### config.mk
export PLATFORM = asap7
export DESIGN_NAME = rom_stream
export DESIGN_NICKNAME = d
export VERILOG_FILES = /design/src/rtl/rom_stream.sv
export SDC_FILE = /design/constraint.sdc
export NUM_CORES = 1
export LEC_CHECK = 0
export BUFFER_PORTS_ARGS = -buffer_cell BUFx2_ASAP7_75t_R
export CORE_AREA = 1 1 5.1 5.3
export CORNER = BC
export CTS_CLUSTER_DIAMETER = 8
export DETAILED_ROUTE_END_ITERATION = 7
export DIE_AREA = 0 0 6.1 6.3
export PLACE_DENSITY = 0.77
export RECOVER_POWER = 25
export SLEW_MARGIN = 0
export SYNTH_ARGS = -nofsm -noshare
export SYNTH_HDL_FRONTEND = slang
export SYNTH_SLANG_ARGS = --single-unit
export TNS_END_PERCENT = 1
### constraint.sdc
# times in ps, capacitances in fF
create_clock -name clk -period 400 [get_ports clk]
set_clock_uncertainty 10 [all_clocks]
set_input_delay 60 -clock clk [delete_from_list [all_inputs] [get_ports clk]]
set_output_delay 60 -clock clk [all_outputs]
set_load 2 [all_outputs]
### src/rtl/rom_stream.sv
// rom_stream: pipelined arithmetic-sequence ROM with valid/ready on request and response sides.
// Define ROM_STREAM_RANGE_CHK_EN to add rsp_err, flagging responses for addresses >= DEPTH.
module rom_stream #(
  parameter int DATA_W = 8,
  parameter int ADDR_W = 4,
  parameter int DEPTH  = 16,
  parameter int OFFSET = 0,
  parameter int STRIDE = 1,
  parameter int PIPE   = 2
) (
  input  logic              clk,
  input  logic              rst,
  input  logic              req_valid,
  output logic              req_ready,
  input  logic [ADDR_W-1:0] req_addr,
  output logic              rsp_valid,
  input  logic              rsp_ready,
  output logic [DATA_W-1:0] rsp_data,
  output logic [ADDR_W-1:0] rsp_addr
`ifdef ROM_STREAM_RANGE_CHK_EN
  ,
  output logic              rsp_err
`endif
);
  localparam int P = (PIPE == 1) ? 1 : 2;
  if (PIPE != 1 && PIPE != 2) begin : g_bad_pipe
    $error("rom_stream: PIPE must be 1 or 2");
  end
  function automatic logic [DATA_W-1:0] word(input int n);
    return n < DEPTH ? DATA_W'(OFFSET + n * STRIDE) : '0;
  endfunction
  logic [DATA_W-1:0] mem [2**ADDR_W];
  for (genvar i = 0; i < 2**ADDR_W; i++) begin : g_mem
    assign mem[i] = word(i);
  end
  logic [P-1:0]      v;
  logic [DATA_W-1:0] d [P];
  logic [ADDR_W-1:0] a [P];
  logic go_out, go0, take;
  // With P=1 stage 0 is the output stage and go0 collapses to go_out.
  assign go_out    = v[P-1] && rsp_ready;
  assign go0       = v[0] && (!v[P-1] || go_out);
  assign req_ready = !rst && (!v[0] || go0);
  assign take      = req_valid && req_ready;
  always_ff @(posedge clk) begin
    if (rst) begin
      v <= '0;
      for (int k = 0; k < P; k++) begin
        d[k] <= '0;
        a[k] <= '0;
      end
    end else begin
      if (take) begin
        v[0] <= 1'b1;
        d[0] <= mem[req_addr];
        a[0] <= req_addr;
      end else if (go0) begin
        v[0] <= 1'b0;
      end
      for (int k = 1; k < P; k++) begin
        if (go0) begin
          v[k] <= 1'b1;
          d[k] <= d[k-1];
          a[k] <= a[k-1];
        end else if (go_out) begin
          v[k] <= 1'b0;
        end
      end
    end
  end
  assign rsp_valid = v[P-1];
  assign rsp_data  = v[P-1] ? d[P-1] : '0;
  assign rsp_addr  = v[P-1] ? a[P-1] : '0;
`ifdef ROM_STREAM_RANGE_CHK_EN
  logic [P-1:0] e;
  always_ff @(posedge clk) begin
    if (rst) e <= '0;
    else begin
      if (take) e[0] <= 32'(req_addr) >= DEPTH;
      for (int k = 1; k < P; k++) if (go0) e[k] <= e[k-1];
    end
  end
  assign rsp_err = v[P-1] && e[P-1];
`endif
endmodule

==> results of run 1 <==
==> final cells by class <==
type	instances	area (sq um)	share of cell area [%]
Sequential cell	10	2.92	34.6
Multi-Input combinational cell	23	2.58	30.6
Timing Repair Buffer	17	1.24	14.7
Tap cell	30	0.875	10.4
Clock buffer	4	0.335	3.98
Inverter	7	0.306	3.63
Tie cell	4	0.175	2.08
==> path summary, 6_finish.rpt <==
path | slack (ps) | to | from
hold reg to reg | 23 | a[0][4]$_SDFFCE_PN0P_ | d[0][0]$_SDFFCE_PN0P_
hold / removal | 23 | a[0][4]$_SDFFCE_PN0P_ | d[0][0]$_SDFFCE_PN0P_
setup reg to reg | 246 | d[0][11]$_SDFFCE_PN0P_ | v[1]$_SDFFE_PP0P_
setup / recovery | 172 | req_ready | v[1]$_SDFFE_PP0P_
==> kinds of logic after synthesis <==
| family | after synthesis |
|---|---|
| AO/OA/AOI/OAI | 13 |
| other | 1 |
| flip-flops | 10 |
| buffers and inverters | 16 |
| AND/OR/NAND/NOR | 10 |
==> routing by layer <==
layer	track usage (%)	up-vias
M2	6.29	210
M7	0	-
M3	5.53	27
M4	2.41	13
M6	0	0
M5	4.13	0
M1	-	183
==> cells in the final DEF, fill, tap and decap left out <==
cell                   n
AND2x2_ASAP7_75t_R     1
AO21x1_ASAP7_75t_R     1
AO22x2_ASAP7_75t_R     4
BUFx2_ASAP7_75t_R     20
BUFx4f_ASAP7_75t_R     1
DFFHQNx1_ASAP7_75t_R  10
INVx1_ASAP7_75t_R      7
NOR2x1_ASAP7_75t_R     6
OA211x2_ASAP7_75t_R    1
OA21x2_ASAP7_75t_R     2
OAI21x1_ASAP7_75t_R    1
OAI22x1_ASAP7_75t_R    4
OR2x2_ASAP7_75t_R      1
OR3x1_ASAP7_75t_R      1
OR4x1_ASAP7_75t_R      1
TIELOx1_ASAP7_75t_R    4
==> power by group <==
part | internal [W] | switching, W
Clock | 0.0000160 | 0.0000137
Combinational | 0.00000440 | 0.00000488
Sequential | 0.0000397 | 0.00000194
Total | 0.0000602 | 0.0000205
==> through the flow <==
stage                     total power [W]  hold WS (ps)
after detailed placement        0.0000522          25.7
after CTS                       0.0000810          24.2
after floorplan                 0.0000503          24.7
final                           0.0000807          23.1
after global routing            0.0000826          25.7
after global placement          0.0000520          25.2
==> state kept, by name, indices dropped and copies added, names as in the netlist <==
signal / count
a: 3
v: 2
d: 5
==> flow_summary.yaml, run 1 <==
floorplan:
  die_area_sq_um: 38.4
  placeableCoreArea_sq_um: 16.4
  die_x_um: 6.10
  chipHeight_um: 6.30
  top_level_ports: 22
  num_rows: 15
  starting_utilization_of_the_core_area_pct: 40.1
place:
  dp_hpwl_um: 86.7
  placement.cell_area_sq_um: 8.09
  place_congestion: 0.475
  numPlacedInstances: 91
  place_worst_setup_slack_ps: 202
  place.port_buffers: 17
drt:
  drc: 0
  routed-wl-m4_um: 19
  top_layer_used: "M5"
  routed_wire_length_per_instance_um: 1.08
  m3RoutedLength_um: 38
  ant_nets: 0
  avgViaCountPerCell: 4.56
  route.final.wire_length_um: 103
  vias: 433
  m2Wirelength_um: 35
  drt_iter0_markers: 2
  drt_first_pass_iters: 2
clock_network:
  clock_tree.htree_level_count: 1
  post_cts_resize_count: 0
  cts_tree: "done"
  clock_sinks: 10
  clock_transition_at_the_registers_of_the_reported_paths_ps: 16
  clk-insertion-delay-late_ps: 30
  cts.path.max_buffers: 2
  cts-buffers-inserted: 3
  post-cts-setup-buffer-count: 0
  master_cell_of_the_clock_root_buffer: "BUFx2_ASAP7_75t_R"
  cts_hold_buf: 0
synth:
  yosys.cell_count.top_type: "DFFHQNx1_ASAP7_75t_R"
  netlist_area_sq_um: 6.58
  area_fraction_of_the_dominant_cell_type_after_synthesis_pct: 44.3
  synth_xor_xnor_area_share_pct: 0
  number_of_warnings_reported_in_the_yosys_synthesis_log: 1
  ys_seq_elements: 10
  synth_sequential_area_ratio_pct: 44.3
  synth_top_flop_cell: "DFFHQNx1_ASAP7_75t_R"
  ys_top_cells_by_area: "DFFHQNx1_ASAP7_75t_R (44%), AO22x2_ASAP7_75t_R (8.9%), BUFx2_ASAP7_75t_R (8.9%)"
  synth_comb_area_leader: "compound AO/OA/AOI/OAI gates"
  synthesis.area_per_instance_sq_um: 0.132
  yosys.area_share.adder_pct: 0
  synthSimpleGateAreaFrac_pct: 13.5
  fraction_of_the_mapped_netlist_area_in_compound_gates_pct: 25.7
  synth-async-reset-ratio_pct: 0
  syn_inst: 50
  yosys.area.top_type: "DFFHQNx1_ASAP7_75t_R"
  yosys-top-cells-count: "DFFHQNx1_ASAP7_75t_R (10), BUFx2_ASAP7_75t_R (8), INVx1_ASAP7_75t_R (7)"
  synth.lib_cells_used.distinct: 16
setup_path:
  worstPathBufferInverterCount: 1
  crit_path_max_fanout: 8
  critPathTopFamily: "flip-flops"
  criticalPathCategory: "flop to output pin"
  cp_dominant_cell_by_count: "NOR2x1_ASAP7_75t_R"
  endpoint_kind: "output pin"
  reg2regPathDepth: 3
  cp_data_required_time_ps: 330
  maximum_single_stage_delay_on_the_critical_path_ps: 61
  cp-start-kind: "flop"
  worstSetupPathDepth: 4
  data_arrival_time_of_the_worst_path_ps: 158
  crit_path_cell_trace: "NOR2x1, AND2x2, NOR2x1, BUFx2"
  crit_path_top_delay_cell: "DFFHQNx1_ASAP7_75t_R"
sta:
  timing.final.hold_violations: 0
  worstMarginPinSlew_ps: 57.9
  timing.slew.headroom_pct: 81.9
  finalWorstSetupSlack_ps: 172
  rsz_0062_raised_after_global_routing: "no"
  finalSetupViolations: 0
  clock.fmax_ghz: 4.40
  final_max_slew_viol_count: 0
  min_period_over_period_pct: 56.9
  timing.setup.tns_ps: 0
  time_the_final_worst_path_needs_with_i_o_delays_and_setup_ps: 228
final_layout:
  final_net_count: 74
  synthToLayoutAreaGrowth_pct: 28.2
  postLayoutCellArea_sq_um: 8.43
  insertedDiodeCount: 0
  final-instance-count-excl-fill: 95
  drive_above_1_share_pct: 46.2
  fillerInstances: 92
  layout.core_utilization_pct: 51.4
global_routing:
  first_global_vias: 420
  grt_first_pass_wirelength_um: 167
  grtUsageTotal_pct: 3.62
  largest_net_degree_at_the_start_of_global_routing: 9
  grt.overflow.total: 0
min_path:
  worst_hold_path.num_cells: 1
  type_of_the_worst_min_delay_path: "flop to flop"
run_status:
  run_status: "finished clean"
power_and_ir_drop:
  total_leakage_power_nw: 4.21
  power.ir.vdd_worst_mv: 1.72
  power.density_cell_area_nw_per_um2: 9570
flow_run:
  timing.max_cap.violations: 0
(Power assumes the default switching activity.)
==> inputs of run 2 (changes only) <==
clock period = 230 ps   (was 400 ps; I/O delays follow)
==> run 2 against run 1 <==
- final cell count stayed put
- sequential share of layout area stayed put
- design area stayed put
- sequential power is 74% higher
- setup slack worse by 140 ps
- critical path depth stayed put
- first-iteration DRC count is 50% lower
- total power is 73% higher
- utilization stayed put
- worst hold slack worse by 17 ps
- critical endpoint unchanged
- largest power group unchanged
==> flow_summary.yaml, run 2 (synthesis results as in run 1) <==
final_layout:
  fillerInstances: 94
  insertedDiodeCount: 0
  biggestRegsByFlops: "d: 5 flops, a: 3 flops, v: 2 flops"
  synthToLayoutAreaGrowth_pct: 28.2
  largest_register_ff_count: 5
  layout_commonest_cell: "BUFx2_ASAP7_75t_R"
  top_register: "d"
  drive_above_1_share_pct: 46.2
  most-common-layout-cells: "BUFx2_ASAP7_75t_R (20), DFFHQNx1_ASAP7_75t_R (10), INVx1_ASAP7_75t_R (7), NOR2x1_ASAP7_75t_R (6)"
  final_net_count: 74
power_and_ir_drop:
  power.density_cell_area_nw_per_um2: 16500
  power.ir.vdd_worst_mv: 3.28
  total_leakage_power_nw: 4.21
clock_network:
  cts-buffers-inserted: 3
  clock_tree.htree_level_count: 1
  clk-insertion-delay-late_ps: 29
  post-cts-setup-buffer-count: 0
  cts_tree: "done"
  cts.path.max_buffers: 2
  master_cell_of_the_clock_root_buffer: "BUFx2_ASAP7_75t_R"
  cts_hold_buf: 0
  clock_transition_at_the_registers_of_the_reported_paths_ps: 15
  post_cts_resize_count: 0
  clock_sinks: 10
global_routing:
  grt_first_pass_wirelength_um: 168
  largest_net_degree_at_the_start_of_global_routing: 9
  global_route.usage.m4_pct: 2.98
  grt_busiest_layer: "M2"
  grt_util_m2_pct: 6.80
  first_global_vias: 424
  grtUsageTotal_pct: 3.56
  globalRoutem3Util_pct: 5.37
  grt.overflow.total: 0
sta:
  final_max_slew_viol_count: 0
  finalWorstSetupSlack_ps: 31.2
  min_period_over_period_pct: 86.4
  holdWs_ps: 6.23
  timing.slew.headroom_pct: 82.2
  time_the_final_worst_path_needs_with_i_o_delays_and_setup_ps: 199
  finalSetupViolations: 0
  rsz_0062_raised_after_global_routing: "no"
  clock.fmax_ghz: 5.03
  worstMarginPinSlew_ps: 56.9
  timing.setup.tns_ps: 0
  timing.final.hold_violations: 0
floorplan:
  starting_utilization_of_the_core_area_pct: 40.1
  top_level_ports: 22
  placeableCoreArea_sq_um: 16.4
  num_rows: 15
  chipHeight_um: 6.30
  die_area_sq_um: 38.4
  die_x_um: 6.10
place:
  place_worst_setup_slack_ps: 64.6
  place_congestion: 0.477
  dp_hpwl_um: 87.6
  place.port_buffers: 17
drt:
  drc: 0
  avgViaCountPerCell: 4.45
  route.final.wire_length_um: 100
  vias: 423
  routed_wire_length_per_instance_um: 1.05
  ant_nets: 0
  drt_iter0_markers: 1
  drt_first_pass_iters: 2
setup_path:
  r2r_start: "v[1]$_SDFFE_PP0P_"
  cp_data_required_time_ps: 186
  ff2ff_setup_slack_ps: 77
  crit_path_max_fanout: 8
  reg2regPathDepth: 3
  data_arrival_time_of_the_worst_path_ps: 154
  endpoint_kind: "output pin"
  cp_dominant_cell_by_count: "NOR2x1_ASAP7_75t_R"
  crit_path_cell_trace: "NOR2x1, AND2x2, NOR2x1, BUFx2"
  cp-start-kind: "flop"
  maximum_single_stage_delay_on_the_critical_path_ps: 60
  criticalPathCategory: "flop to output pin"
  regToRegEndpoint: "a[0][6]$_SDFFCE_PN0P_"
  crit_path_top_delay_cell: "DFFHQNx1_ASAP7_75t_R"
min_path:
  type_of_the_worst_min_delay_path: "primary input to flop"
  worst_hold_path.num_cells: 2
  hold_path.startpoint: "req_addr[0]"
  worst_hold_path.endpoint: "d[0][0]$_SDFFCE_PN0P_"
flow_run:
  timing.max_cap.violations: 0
run_status:
  run_status: "finished clean"
==> run 2: routing by layer <==
layer	share of wire [%]	vias up	wire, um
M4	18	11	18
M7	0	-	0
M6	0	0	0
M2	38	200	38
M1	-	183	-
M5	7.0	0	7
M3	36	29	36
==> run 2: worst max path at each step <==
stage          cells past startpoint         startpoint  slack (ps)   endpoint
2_1_floorplan                      4  v[1]$_SDFFE_PP0P_          94  req_ready
3_3_place_gp                       4  v[1]$_SDFFE_PP0P_          66  req_ready
3_5_place_dp                       4  v[1]$_SDFFE_PP0P_          65  req_ready
4_1_cts                            4  v[1]$_SDFFE_PP0P_          31  req_ready
5_1_grt                            4  v[1]$_SDFFE_PP0P_          27  req_ready
6_report                           4  v[1]$_SDFFE_PP0P_          31  req_ready
==> run 2: cell type report <==
class                           count  area, sq um  area share (%)
Tie cell                            4        0.175            2.08
Sequential cell                    10         2.92            34.6
Timing Repair Buffer               17         1.24            14.7
Inverter                            7        0.306            3.63
Multi-Input combinational cell     23         2.58            30.6
Tap cell                           30        0.875            10.4
Clock buffer                        4        0.335            3.98
==> run 2: report_power, final <==
part / switching (W) / internal, W / total [W]
Combinational: 0.00000846 / 0.00000765 / 0.0000161
Clock: 0.0000229 / 0.0000279 / 0.0000508
Sequential: 0.00000344 / 0.0000691 / 0.0000726
==> run 2: critical path: cells and delay by family, from the launching register on <==
family	cells	cell delay [ps]
buffers and inverters	1	15
flip-flops	1	60
AND/OR/NAND/NOR	3	49
==> run 2: metrics by stage <==
stage | cells | power, W | utilization (%) | cell area (sq um)
floorplan | 53 | 0.0000875 | - | 6.71
global placement | 91 | 0.0000905 | 49.3 | 8.09
detailed placement | 91 | 0.0000907 | 49.3 | 8.09
CTS | 95 | 0.000140 | 51.4 | 8.43
global route | 95 | 0.000143 | 51.4 | 8.43
finish | 95 | 0.000139 | 51.4 | 8.43
